[config.mk]
export PLATFORM = ihp-sg13g2
export DESIGN_NAME = uart_rx_fifo
export DESIGN_NICKNAME = d
export VERILOG_FILES = /design/src/rtl/uart_rx_fifo_pkg.sv /design/src/rtl/uart_sync_fifo.sv /design/src/rtl/uart_rx_fifo.sv
export SDC_FILE = /design/constraint.sdc
export NUM_CORES = 1
export LEC_CHECK = 0
export BUFFER_PORTS_ARGS = -buffer_cell sg13g2_buf_4
export CAP_MARGIN = 20
export CORE_MARGIN = 22
export CORE_UTILIZATION = 35
export DETAILED_ROUTE_END_ITERATION = 8
export PLACE_DENSITY = 0.61
export RECOVER_POWER = 25
export SLEW_MARGIN = 20
export SYNTH_ARGS = -nofsm -noshare
export SYNTH_HDL_FRONTEND = slang
export SYNTH_SLANG_ARGS = --single-unit
[constraint.sdc]
create_clock -name clk -period 1.8 [get_ports clk]
set_clock_uncertainty 0.05 [all_clocks]
set_input_delay 0.27 -clock clk [delete_from_list [all_inputs] [get_ports clk]]
set_output_delay 0.27 -clock clk [all_outputs]
set_load 0.05 [all_outputs]
[src/rtl/uart_rx_fifo_pkg.sv]
// Shared UART definitions: receiver/transmitter state encoding and default line timing.
package uart_rx_fifo_pkg;

  localparam int UART_CLK_FREQ_DEF = 32'd50_000_000;
  localparam int UART_BAUD_DEF     = 32'd9600;
  localparam int UART_DATA_BITS    = 32'd8;

  typedef enum logic [2:0] {
    ST_IDLE      = 3'd0,
    ST_START     = 3'd1,
    ST_DATA      = 3'd2,
    ST_STOP      = 3'd3,
    ST_WAIT_IDLE = 3'd4
  } uart_state_e;

  // Bits arrive LSB first, so each new bit enters at the top of the byte.
  function automatic logic [7:0] shift_in_lsb_first(input logic [7:0] cur, input logic bit_in);
    return {bit_in, cur[7:1]};
  endfunction

endpackage

[src/rtl/uart_sync_fifo.sv]
// Single-clock byte FIFO with registered read data, registered flags and a drop-on-full overflow pulse.
module uart_sync_fifo #(
  parameter int WIDTH = 8,
  parameter int DEPTH = 16
) (
  input  logic             clk,
  input  logic             rst_n,
  input  logic             push,
  input  logic [WIDTH-1:0] push_data,
  input  logic             pop,
  output logic [WIDTH-1:0] pop_data,
  output logic             empty,
  output logic             full,
  output logic             overflow
);

  localparam int AW = $clog2(DEPTH);
  localparam int CW = AW + 1;

  logic [WIDTH-1:0] mem_r [DEPTH];
  logic [AW-1:0]    wr_ptr_r;
  logic [AW-1:0]    rd_ptr_r;
  logic [CW-1:0]    count_r;
  logic [CW-1:0]    count_nxt_s;
  logic [WIDTH-1:0] rd_data_r;
  logic             empty_r;
  logic             full_r;
  logic             overflow_r;
  logic             do_push_s;
  logic             do_pop_s;

  // Qualify requests against the current flags and compute next occupancy.
  always_comb begin
    do_push_s   = push & ~full_r;
    do_pop_s    = pop & ~empty_r;
    count_nxt_s = count_r;
    if (do_push_s && !do_pop_s) begin
      count_nxt_s = count_r + CW'(1);
    end else if (!do_push_s && do_pop_s) begin
      count_nxt_s = count_r - CW'(1);
    end else begin
      count_nxt_s = count_r;
    end
  end

  // Storage array; pointers wrap naturally because DEPTH is a power of two.
  always_ff @(posedge clk) begin
    if (do_push_s) begin
      mem_r[wr_ptr_r] <= push_data;
    end
  end

  // Pointers, occupancy, flags and the registered read port.
  always_ff @(posedge clk or negedge rst_n) begin
    if (!rst_n) begin
      wr_ptr_r   <= '0;
      rd_ptr_r   <= '0;
      count_r    <= '0;
      rd_data_r  <= '0;
      empty_r    <= 1'b1;
      full_r     <= 1'b0;
      overflow_r <= 1'b0;
    end else begin
      if (do_push_s) wr_ptr_r <= wr_ptr_r + AW'(1);
      if (do_pop_s) begin
        rd_ptr_r  <= rd_ptr_r + AW'(1);
        rd_data_r <= mem_r[rd_ptr_r];
      end
      count_r    <= count_nxt_s;
      empty_r    <= (count_nxt_s == CW'(0));
      full_r     <= (count_nxt_s == CW'(DEPTH));
      overflow_r <= push & full_r;
    end
  end

  assign pop_data = rd_data_r;
  assign empty    = empty_r;
  assign full     = full_r;
  assign overflow = overflow_r;

endmodule

[src/rtl/uart_rx_fifo.sv]
// 8N1 UART receiver with mid-bit sampling, frame-error detection and a byte FIFO on the output.
module uart_rx_fifo
  import uart_rx_fifo_pkg::*;
#(
  parameter int CLK_FREQ   = UART_CLK_FREQ_DEF,
  parameter int BAUD       = UART_BAUD_DEF,
  parameter int FIFO_DEPTH = 16
) (
  input  logic       clk,
  input  logic       rst_n,
  input  logic       rx_pin,
  input  logic       fifo_read_req,
  output logic [7:0] fifo_read_data,
  output logic       empty,
  output logic       full,
  output logic       frame_err,
  output logic       overflow
);

  localparam int BAUD_DIV = CLK_FREQ / BAUD;
  localparam int TW       = $clog2(BAUD_DIV);
  localparam logic [TW-1:0] HALF_M1 = TW'(BAUD_DIV / 2 - 1);
  localparam logic [TW-1:0] FULL_M1 = TW'(BAUD_DIV - 1);

  uart_state_e state_r;
  uart_state_e state_nxt_s;

  logic          sync1_r;
  logic          sync2_r;
  logic          rx_prev_r;
  logic          rx_s;
  logic          fall_s;
  logic [TW-1:0] timer_r;
  logic [2:0]    bit_idx_r;
  logic [7:0]    shift_r;
  logic          frame_err_r;
  logic          tick_half_s;
  logic          tick_full_s;
  logic          timer_clr_s;
  logic          bit_clr_s;
  logic          shift_en_s;
  logic          push_s;
  logic          ferr_s;

  assign rx_s        = sync2_r;
  assign fall_s      = rx_prev_r & ~rx_s;
  assign tick_half_s = (timer_r == HALF_M1);
  assign tick_full_s = (timer_r == FULL_M1);

  // Two-flop synchronizer plus one delayed copy for falling-edge detection; idles high.
  always_ff @(posedge clk or negedge rst_n) begin
    if (!rst_n) begin
      sync1_r   <= 1'b1;
      sync2_r   <= 1'b1;
      rx_prev_r <= 1'b1;
    end else begin
      sync1_r   <= rx_pin;
      sync2_r   <= sync1_r;
      rx_prev_r <= sync2_r;
    end
  end

  // FSM state register.
  always_ff @(posedge clk or negedge rst_n) begin
    if (!rst_n) state_r <= ST_IDLE;
    else        state_r <= state_nxt_s;
  end

  // FSM next-state logic.
  always_comb begin
    state_nxt_s = state_r;
    case (state_r)
      ST_IDLE: begin
        if (fall_s) state_nxt_s = ST_START;
        else        state_nxt_s = ST_IDLE;
      end
      ST_START: begin
        if (tick_half_s) state_nxt_s = rx_s ? ST_IDLE : ST_DATA;
        else             state_nxt_s = ST_START;
      end
      ST_DATA: begin
        if (tick_full_s && (bit_idx_r == 3'd7)) state_nxt_s = ST_STOP;
        else                                    state_nxt_s = ST_DATA;
      end
      ST_STOP: begin
        if (tick_full_s) state_nxt_s = rx_s ? ST_IDLE : ST_WAIT_IDLE;
        else             state_nxt_s = ST_STOP;
      end
      ST_WAIT_IDLE: begin
        if (rx_s) state_nxt_s = ST_IDLE;
        else      state_nxt_s = ST_WAIT_IDLE;
      end
      default: state_nxt_s = ST_IDLE;
    endcase
  end

  // FSM outputs: timer control, bit shifting and the per-frame verdict.
  always_comb begin
    timer_clr_s = 1'b0;
    bit_clr_s   = 1'b0;
    shift_en_s  = 1'b0;
    push_s      = 1'b0;
    ferr_s      = 1'b0;
    case (state_r)
      ST_IDLE:      timer_clr_s = 1'b1;
      ST_START: begin
        timer_clr_s = tick_half_s;
        bit_clr_s   = 1'b1;
      end
      ST_DATA: begin
        timer_clr_s = tick_full_s;
        shift_en_s  = tick_full_s;
      end
      ST_STOP: begin
        timer_clr_s = tick_full_s;
        push_s      = tick_full_s & rx_s;
        ferr_s      = tick_full_s & ~rx_s;
      end
      ST_WAIT_IDLE: timer_clr_s = 1'b1;
      default:      timer_clr_s = 1'b1;
    endcase
  end

  // Bit timer, bit index and shift register.
  always_ff @(posedge clk or negedge rst_n) begin
    if (!rst_n) begin
      timer_r     <= '0;
      bit_idx_r   <= 3'd0;
      shift_r     <= 8'h00;
      frame_err_r <= 1'b0;
    end else begin
      timer_r <= timer_clr_s ? '0 : timer_r + TW'(1);
      if (bit_clr_s) begin
        bit_idx_r <= 3'd0;
      end else if (shift_en_s) begin
        bit_idx_r <= bit_idx_r + 3'd1;
      end
      if (shift_en_s) shift_r <= shift_in_lsb_first(shift_r, rx_s);
      frame_err_r <= ferr_s;
    end
  end

  assign frame_err = frame_err_r;

  uart_sync_fifo #(
    .WIDTH (8),
    .DEPTH (FIFO_DEPTH)
  ) u_fifo (
    .clk       (clk),
    .rst_n     (rst_n),
    .push      (push_s),
    .push_data (shift_r),
    .pop       (fifo_read_req),
    .pop_data  (fifo_read_data),
    .empty     (empty),
    .full      (full),
    .overflow  (overflow)
  );

endmodule
# --- Word-level counts from Yosys, hierarchy flattened ---
# Memory sizes are Yosys's and may differ from the RTL's. A register that Yosys moved wholly into a read port is not among the register bits.
# Cells that the tools add are included.
word_totals:
  reg_bits: 47
  mem_bits_rw: 128
  input_bits: 4
  mem_count: 1
mem_list:
  columns: ["memory", "words", "word_bits", "rd", "rd_clocked_by_memory_dff", "wr", "line_no", "rtl"]
  rows:
  - ["u_fifo.mem_r", 16, 8, 1, 1, 1, "uart_sync_fifo.sv:20", "logic [WIDTH-1:0] mem_r [DEPTH];"]
op_classes:
  add_sub_neg: 6
  n_eq_ne: 8
  n_mux: 19
  n_bitwise: 9
  reduce_logical: 10
op_table:
  columns: ["cell", "count"]
  rows:
  - ["$pmux 3 s5", 1]
  - ["$add 13x1->13 const B", 1]
  - ["$eq 13x12->1 const B", 1]
  - ["$eq 13x13->1 const B", 1]
  - ["$mux 13", 1]
  - ["$mux 3", 4]
  - ["$mux 5", 2]
  - ["$add 4x1->4 const B", 2]
  - ["$mux 1", 8]
  - ["$and 1x1->1", 6]
  - ["$eq 3x2->1 const B", 2]
  - ["$eq 3x3->1 const B", 2]
  - ["$add 5x1->5 const B", 1]
  - ["$eq 5x5->1 const B", 1]
  - ["$logic_not 5->1", 1]
  - ["$sub 5x1->5 const B", 1]
  - ["$mux 2", 2]
  - ["$add 3x1->3 const B", 1]
  - ["$eq 3x1->1 const B", 1]
  - ["$logic_and 1x1->1", 3]
  - ["$logic_not 1->1", 3]
  - ["$logic_not 3->1", 1]
  - ["$not 1->1", 3]
  - ["$pmux 1 s2", 1]
  - ["other kinds (2)", 2]

# --- Logic depth before layout (Yosys ltp) ---
# Gate-level depths: netlist of run 1.
logic_depth:
  ltp_word: 9
  mapped_depth: 9
  mapped_depth_nobuf: 5

# --- Modules after synthesis ---
# From an unflattened synthesis of run 1, not the netlist that was laid out.
hier_totals:
  cells_unflattened: 674
  area_unflattened_um2: 15757.8
by_module_without_submodules:
  columns: ["module", "instances", "cells_per_inst", "area_each_um2"]
  rows:
  - ["uart_sync_fifo", 1, 524, 12978.1]
  - ["uart_rx_fifo", 1, 150, 2779.7]

# --- Least setup slack after synthesis of run 1 ---
# No wires, ideal clock.
synth_path:
  kind: "flip-flop to flip-flop"
  start: "register timer_r[2]"
  end: "memory u_fifo.mem_r[6][0]"
  setup_time_ns: 0.118
  arrival_ns: 1.248
  required_ns: 1.632
  path_slack_ns: 0.384
  stages_incl_launch_ff: 10
  n_path_buf: 4
  cell_sequence: "dfrbpq_1 -> buf_8 -> nand3_1 -> buf_4 -> or4_1 -> buf_4 -> nor4_2 -> nand2_2 -> buf_4 -> mux2_1"
synth_between:
  elab_chain_len: 6
synth_rtl:
  columns: ["item", "line_no", "rtl"]
  rows:
  - ["from (decl)", "uart_rx_fifo.sv:33", "logic [TW-1:0] timer_r;"]
  - ["from (signal assigned)", "uart_rx_fifo.sv:132", "timer_r <= timer_clr_s ? '0 : timer_r + TW'(1);"]
  - ["$eq 13x13->1", "uart_rx_fifo.sv:48", "assign tick_full_s = (timer_r == FULL_M1);"]
  - ["$and 1x1->1", "uart_rx_fifo.sv:116", "push_s = tick_full_s & rx_s;"]
  - ["$mux 1", "uart_rx_fifo.sv:104", "case (state_r)"]
  - ["$and 1x1->1", "uart_sync_fifo.sv:34", "do_push_s = push & ~full_r;"]
  - ["$mux 1", "uart_sync_fifo.sv:48", "if (do_push_s) begin"]
  - ["$mux 1 (implied by the code)", "uart_sync_fifo.sv:49", "mem_r[wr_ptr_r] <= push_data;"]
  - ["to (decl)", "uart_sync_fifo.sv:20", null]
# Every way passes these cells.

# --- Final worst setup path of run 1 ---
layout_path:
  start: "register timer_r[2]"
  end: "memory u_fifo.mem_r[7][1]"
# Same word-level chain as after synthesis.

==> out/qor.csv, run 1 <==
stage,metric,value,unit
clock_network,Sinks on Clock Net,183,
floorplan,die height,257,um
finish,layout net count,860,
floorplan,IO Count,16,
floorplan,Cell Rows,56,
run_status,outcome,"complete, but fails checks",
grt,initial antenna violation count,0,
floorplan,Initial Util,0.354,
logic_synthesis,Synth top area share,0.562,
routing,DRT Wirelength,25800,um
logic_synthesis,#FFs+latches synth,183,
timing,Fin. Hold Viols,0,
grt,All-Layer GR Usage,0.0533,
placed_design,DP HPWL,18100,um
timing,max-fanout violation count,1,
placed_design,# port buffers,15,
logic_synthesis,synth warn,1,
timing,Tmin final,1670,ps
logic_synthesis,number of library cell types mapped by synthesis,35,
floorplan,tap cell count,0,
logic_synthesis,syn_area_per_cell,23.9,um2
flow_run,max-cap violation count,0,
routing,routed vias/inst,5.97,
power_and_ir_drop,Lkg Pwr,1.78,uW
grt,largest net degree at the start of global routing,17,
critical_path,worst path bufs/invs,0,
timing,worst slew pin tran,370,ps
clock_network,cts bufs inserted,49,
finish,Layout area overhead,16.1,%
grt,Congestion Overflow GR,0,
logic_synthesis,"Cell Area, Synth",16000,um2
clock_network,Clock Path Buffers,3,
timing,Final Slew Violations,0,
timing,Min Hold Slack,141,ps
floorplan,die width,257,um
logic_synthesis,Synth area leader,dfrbpq_1,
critical_path,Critical Path Source Type,register,
clock_network,Root Buffer,buf_8,
routing,post-DR wirelength/cell,29.8,um
timing,Final Cycle Share,0.928,
logic_synthesis,sequential area share after synthesis,0.562,
clock_network,# H-tree levels,5,
critical_path,WS Path Type,register to register,
routing,drt drc,0,
worst_hold_path,HP Class,input pin to async pin,
grt,vias in the first global route,5712,
clock_network,CTS tree,done,
finish,Fillers,2663,
finish,diode count,0,
placed_design,cell total after placement,802,
floorplan,Die ar.,66300,um2
critical_path,CP max FO,8,
critical_path,crit end category,register,
critical_path,max incr delay on CP,340,ps
critical_path,Worst EP arrival,1870,ps
logic_synthesis,Synth area leaders,"dfrbpq_1, mux2_1, mux4_1",
timing,Setup WS post-layout,129,ps
clock_network,Clock Latency Late Sink,370,ps
timing,Max Clock Freq,0.598,GHz
run_status,failing checks,max-fanout violations,
logic_synthesis,cells after synthesis,667,
routing,drt first pass iters,4,
routing,DRT iter0 DRCs,218,
timing,Setup Viol. Count Final,0,
routing,via count,5151,
floorplan,core footprint,45100,um2
finish,"Cell Count, Final, Fillers Out",863,
critical_path,"delay-heaviest family, CP",simple AND/OR/NAND/NOR gates,
power_and_ir_drop,power per cell area,620,nW/um2
clock_network,clk slew on worst S/H paths,30,ps
timing,Final TNS setup,0,ps
placed_design,setup slack at placement,100,ps
placed_design,RePlAce Congestion,0.466,
finish,share of layout cells above drive strength 1,0.117,
power_and_ir_drop,peak supply drop,0.00699,V
critical_path,crit path cell chain,"nand3_1, or4_1, nor4_2, nand2_2, mux2_1",
critical_path,"Max stage delay cell, worst path",or4_1,
timing,Rel. slew slack,0.852,
critical_path,worst endpoint required time,2000,ps
routing,Routed Antenna Nets,0,
timing,RSZ-0062 raised after global routing,no,
grt,first-pass GRT wire length,40000,um
-- path summary, 6_finish.rpt --
| kind | start | end | slack [ps] | cells after the start |
|---|---|---|---|---|
| worst max-delay path | timer_r[2] | u_fifo.mem_r[7][1] | 130 | 5 |
| worst min-delay path | rst_n | sync1_r | 140 | 1 |
| worst max register to register | timer_r[2] | u_fifo.mem_r[7][1] | 130 | 5 |
| worst min register to register | sync1_r | rx_s | 150 | 0 |
| max in group asynchronous | rst_n | u_fifo.pop_data[5] | 1010 | 3 |
| min in group clk | sync1_r | rx_s | 150 | 0 |
-- timing repair --
action,CTS,global route
resized for setup,0,0
endpoints found under the hold margin,1,0
setup buffers,0,2
endpoints found under the setup margin,0,6
hold buffers,1,0
-- cells in the mapped netlist --
| cell type | count |
|---|---|
| and2_1 | 11 |
| nand3_1 | 12 |
| dfrbpq_1 | 183 |
| or3_1 | 1 |
| nand3b_1 | 1 |
| and4_1 | 2 |
| a221oi_1 | 1 |
| nand2_1 | 34 |
| nand4_1 | 13 |
| xnor2_1 | 18 |
| or2_1 | 4 |
| a21o_1 | 3 |
| nor3_2 | 2 |
| nor3_1 | 6 |
| o21ai_1 | 5 |
| nor4_2 | 7 |
| mux2_1 | 175 |
| a22oi_1 | 11 |
| a21oi_1 | 6 |
| nand2b_1 | 10 |
| xor2_1 | 7 |
| and3_1 | 2 |
| tiehi | 1 |
| inv_2 | 1 |
| nand2_2 | 17 |
| buf_4 | 22 |
| or4_1 | 3 |
| nor2b_1 | 6 |
| buf_1 | 36 |
| buf_2 | 6 |
| nor2_1 | 21 |
| nor4_1 | 5 |
| buf_8 | 1 |
| inv_1 | 10 |
| mux4_1 | 24 |
-- cells by family (layout without fill, tap and decap cells) --
logic type / Yosys count / in the layout / share of synthesized area
other cells: 1 / 128 / 0.000455
buf+inv: 76 / 145 / 0.0452
simple gates: 157 / 157 / 0.0961
mux: 199 / 199 / 0.256
flops: 183 / 183 / 0.562
compound gates: 26 / 26 / 0.0170
xor+xnor: 25 / 25 / 0.0228
-- flip-flops by register name, indices dropped and copies added (netlist names) --
signal,cells
rx_prev_r,1
u_fifo.full,1
bit_idx_r,3
frame_err,1
sync1_r,1
shift_r,8
u_fifo.wr_ptr_r,4
rx_s,1
u_fifo.rd_ptr_r,4
state_r,3
timer_r,13
u_fifo.overflow,1
u_fifo.count_r,5
u_fifo.empty,1
u_fifo.pop_data,8
u_fifo.mem_r,128
-- report_power, final --
group,switching [uW],internal [uW],total [uW]
combinational,643,992,1630
sequential,158,5760,5910
clock,1290,2650,3940
total,2090,9400,11500
-- stage by stage --
stage	power (uW)	utilization	instance area [um2]
final	11500	0.411	18500
after global routing	11800	0.411	18500
after CTS	11600	0.410	18500
after detailed placement	7610	0.375	16900
after global placement	7600	0.375	16900
after floorplan	7260	-	16900
-- cells in the final DEF (no fill, tap or decap), drive strengths merged, types with 7 or more instances in the layout --
master  instances
nand4          13
nand2          51
inv            20
mux4           24
nand2b         10
nand3          12
and2           11
nor3            8
buf           123
mux2          175
tiehi         128
nor4           12
xor2            7
xnor2          18
dfrbpq        183
a22oi          11
nor2           21
-- layout make-up --
type	instances	area (um2)	area share
Clock buffer	49	1500	0.0812
Clock inverter	9	49.0	0.00264
Inverter	11	61.7	0.00333
Multi-Input combinational cell	407	6260	0.338
Sequential cell	183	8960	0.484
Tie cell	128	929	0.0502
Timing Repair Buffer	76	755	0.0408
-- per-layer routing --
metal   routed length [um]  track usage
Metal2               13900        0.129
Metal3               11700       0.0887
Metal4                 121            0
Metal5                   0            0
No activity file was read; power rests on OpenSTA's default activity.
==> inputs of run 2 (changes only) <==
--- a/config.mk
+++ b/config.mk
@@ -15,4 +15,5 @@
 export SLEW_MARGIN = 20
 export SYNTH_ARGS = -nofsm -noshare
 export SYNTH_HDL_FRONTEND = slang
+export SYNTH_HIERARCHICAL = 1
 export SYNTH_SLANG_ARGS = --single-unit
==> run 2 against run 1 <==
- synthesized cell count increased by 1.0%
- flip-flop and latch count did not move
- the flow still finishes with violations (max-fanout violations)
- critical endpoint is now u_fifo/mem_r[13][1]
- worst hold slack improved by 4.6 ps
- die area down 1.0%
- area after synthesis decreased by 1.2%
- register-to-register slack got worse by 80 ps
- first-iteration DRC count is 17% lower
==> out/qor.csv, run 2 <==
stage,metric,value,unit,change
run_status,failing checks,max-fanout violations,,
timing,max-fanout violation count,1,,unchanged
logic_synthesis,Synth top cells by count,"dfrbpq_1, mux2_1, a21oi_1, o21ai_1, buf_1",,
flow_run,max-cap violation count,0,,unchanged
critical_path,Critical Path Source Type,register,,
power_and_ir_drop,power per cell area,623,nW/um2,+0.41%
logic_synthesis,"count leader, synth",dfrbpq_1,,
run_status,outcome,"complete, but fails checks",,
power_and_ir_drop,Gate power share,0.154,,+0.012
placed_design,DP HPWL,18600,um,+2.9%
critical_path,Critical path origin,timer_r[7],,
critical_path,Worst R2R End,u_fifo/mem_r[13][1],,
routing,drt drc,0,,unchanged
finish,max reg flops,128,,unchanged
clock_network,Clock Latency Late Sink,370,ps,about the same
floorplan,Initial Util,0.358,,+0.00451
grt,initial antenna violation count,0,,unchanged
logic_synthesis,Synth area leader,dfrbpq_1,,
routing,WL Metal3,12100,um,+3.8%
floorplan,tap cell count,0,,unchanged
clock_network,CTS tree,done,,
critical_path,"Max stage delay cell, worst path",dfrbpq_2,,
floorplan,die width,256,um,-0.50%
floorplan,die height,256,um,-0.50%
grt,largest net degree at the start of global routing,17,,unchanged
finish,"commonest non-fill, non-tap cell in the layout",dfrbpq_1,,
logic_synthesis,synth warn,4,,+3
logic_synthesis,syn_area_per_cell,23.4,um2,-2.2%
clock_network,Clock Path Buffers,3,,unchanged
critical_path,crit path cell chain,"nor4_2, and4_1, nand3_1, nor2_2, nor2b_2, buf_1, nand3_1, buf_2, nor2_2, buf_8, mux2_1",,
critical_path,crit end category,register,,
finish,Largest Register,u_fifo/mem_r,,
power_and_ir_drop,Int Pwr,9450,uW,+0.50%
critical_path,WS Path Type,register to register,,
timing,Fin. Hold Viols,0,,unchanged
power_and_ir_drop,Lkg Pwr,1.69,uW,-5.0%
logic_synthesis,sequential area share after synthesis,0.569,,+0.00685
clock_network,cts bufs inserted,49,,unchanged
floorplan,IO Count,16,,unchanged
power_and_ir_drop,P_sw,2270,uW,+8.7%
critical_path,worst endpoint required time,2000,ps,about the same
routing,post-DR wirelength/cell,27.8,um,-6.9%
finish,share of layout cells above drive strength 1,0.119,,+0.00209
finish,Layout area overhead,19.4,%,
timing,Final TNS setup,0,ps,unchanged
logic_synthesis,mux contribution to synthesized area,0.231,,-0.0259
clock_network,Sinks on Clock Net,183,,unchanged
logic_synthesis,top_reg_cell synth,dfrbpq_1,,
logic_synthesis,Synth area leaders,"dfrbpq_1, mux2_1, mux4_1",,
timing,worst slew pin tran,329,ps,-41.7 ps
critical_path,RR Startpoint,timer_r[7],,
floorplan,Cell Rows,55,,-1.8%
power_and_ir_drop,Sw Ratio,0.194,,+0.0120
clock_network,Root Buffer,buf_8,,
routing,DRT Wirelength,25400,um,-1.3%
logic_synthesis,number of library cell types mapped by synthesis,37,,+5.7%
timing,Min Hold Slack,145,ps,+4.63 ps
logic_synthesis,largest family of logic cells by synthesized area,multiplexers,,
logic_synthesis,post-synthesis simple-gate area fraction,0.0908,,-0.00528
logic_synthesis,Synth top area share,0.569,,+0.00685
finish,diode count,0,,unchanged
floorplan,core footprint,44000,um2,-2.4%
placed_design,RePlAce Congestion,0.464,,-0.56%
routing,Metal2 Routed Length,13100,um,-5.8%
finish,Fillers,2586,,-2.9%
logic_synthesis,XOR/XNOR share of the synthesized area,0.0221,,-0.000644
logic_synthesis,compound-cell area share of the yosys netlist,0.0404,,+0.0234
routing,Routed Antenna Nets,0,,unchanged
power_and_ir_drop,part of the power in registers,0.511,,-0.004
floorplan,Die ar.,65600,um2,-1.0%
timing,Final Cycle Share,0.973,,+0.0444
routing,DRT iter0 DRCs,181,,-17%
routing,via count,5335,,+3.6%
timing,RSZ-0062 raised after global routing,yes,,
logic_synthesis,"Cell Area, Synth",15800,um2,-1.2%
timing,Setup Viol. Count Final,0,,unchanged
timing,Rel. slew slack,0.869,,+0.0166
critical_path,Worst EP arrival,1950,ps,+80 ps
critical_path,reg2reg setup slack,50,ps,-80 ps
clock_network,clk slew on worst S/H paths,30,ps,about the same
grt,vias in the first global route,5860,,+2.6%
grt,Congestion Overflow GR,0,,unchanged
logic_synthesis,#FFs+latches synth,183,,unchanged
critical_path,max incr delay on CP,180,ps,-160 ps
critical_path,R2R cell count,11,,+6
routing,drt first pass iters,4,,unchanged
placed_design,# port buffers,15,,unchanged
routing,Metal4 WL post-DR,163,um,+35%
finish,Top Registers,"u_fifo/mem_r x128, timer_r x13",,
routing,routed vias/inst,5.83,,-2.3%
timing,Final Slew Violations,0,,unchanged
grt,All-Layer GR Usage,0.0529,,-0.000349
timing,Max Clock Freq,0.571,GHz,-4.6%
finish,layout net count,912,,+6.0%
finish,most frequent cells in the layout,"dfrbpq_1, mux2_1, tiehi, buf_1, buf_8",,
power_and_ir_drop,peak supply drop,0.0104,V,+48%
power_and_ir_drop,clock power share,0.335,,-0.008
grt,first-pass GRT wire length,40000,um,about the same
logic_synthesis,cells after synthesis,674,,+1.0%
critical_path,CP max FO,8,,unchanged
clock_network,# H-tree levels,5,,unchanged
timing,Tmin final,1750,ps,+79.9 ps
worst_hold_path,HP Class,input pin to async pin,,
[run 2: how the worst max path moves through the flow]
stage                          end  slack [ps]  cells past startpoint
5_1_grt                u_fifo/full         -70                     10
6_report       u_fifo/mem_r[13][1]          50                     11
3_5_place_dp    u_fifo/mem_r[5][4]          20                      9
2_1_floorplan  u_fifo/mem_r[12][0]         0.6                     11
3_3_place_gp    u_fifo/mem_r[5][7]          60                      9
4_1_cts         u_fifo/mem_r[1][4]          10                     10
[run 2: worst max-delay path, delay by kind of cell (launching register included)]
family / cells / cell delay [ps]
simple gates: 7 / 900
buf+inv: 3 / 330
mux: 1 / 160
flops: 1 / 180
[run 2: layout make-up]
class | instances | area, um2 | share of cell area
tie | 128 | 929 | 0.0494
timing repair buffer | 119 | 1220 | 0.0651
multi-input combinational | 418 | 6090 | 0.324
inverter | 9 | 49.0 | 0.00260
sequential | 183 | 8970 | 0.477
clock inverter | 9 | 49.0 | 0.00260
clock buffer | 49 | 1500 | 0.0799
[run 2: kinds of logic after synthesis]
logic type,after synthesis
DFF,183
muxes,176
AOI/OAI and AO/OA,66
other,1
xor gates and xnor gates,24
and+or+nand+nor,152
buffers and inverters,72
[run 2: metal layers]
layer | vias to the layer above | GRT usage | part of all wire
Metal5 | - | 0 | 0
Metal4 | 0 | 0 | 0.0064
Metal3 | 34 | 0.0926 | 0.48
Metal2 | 2385 | 0.122 | 0.52
Metal1 | 2916 | - | -
[run 2: power by group through the flow]
stage / combinational (uW) / clock [uW] / sequential (uW)
floorplan: 1410 / 0 / 6050
global placement: 1810 / 0 / 6040
detailed placement: 1810 / 0 / 6040
CTS: 1820 / 3980 / 5990
global route: 1950 / 4160 / 6020
finish: 1810 / 3930 / 5990
[run 2: what timing repair did]
item / in CTS / in global routing
setup endpoints to repair: 1 / 132
resized for setup: 1 / 23
pin swaps: 0 / 2
setup buffers: 0 / 5
hold endpoints to repair: 1 / 0
hold buffers: 1 / 0
[run 2: per-stage QoR]
stage	cells	worst slack (ps)	instance area [um2]	util	power, uW
final	915	49.1	18800	0.428	11700
after global routing	915	-65.6	18800	0.428	12100
after CTS	910	10.7	18700	0.424	11800
after detailed placement	851	16.0	17100	0.389	7850
after global placement	851	62.9	17100	0.389	7850
after floorplan	801	0.645	16700	-	7470
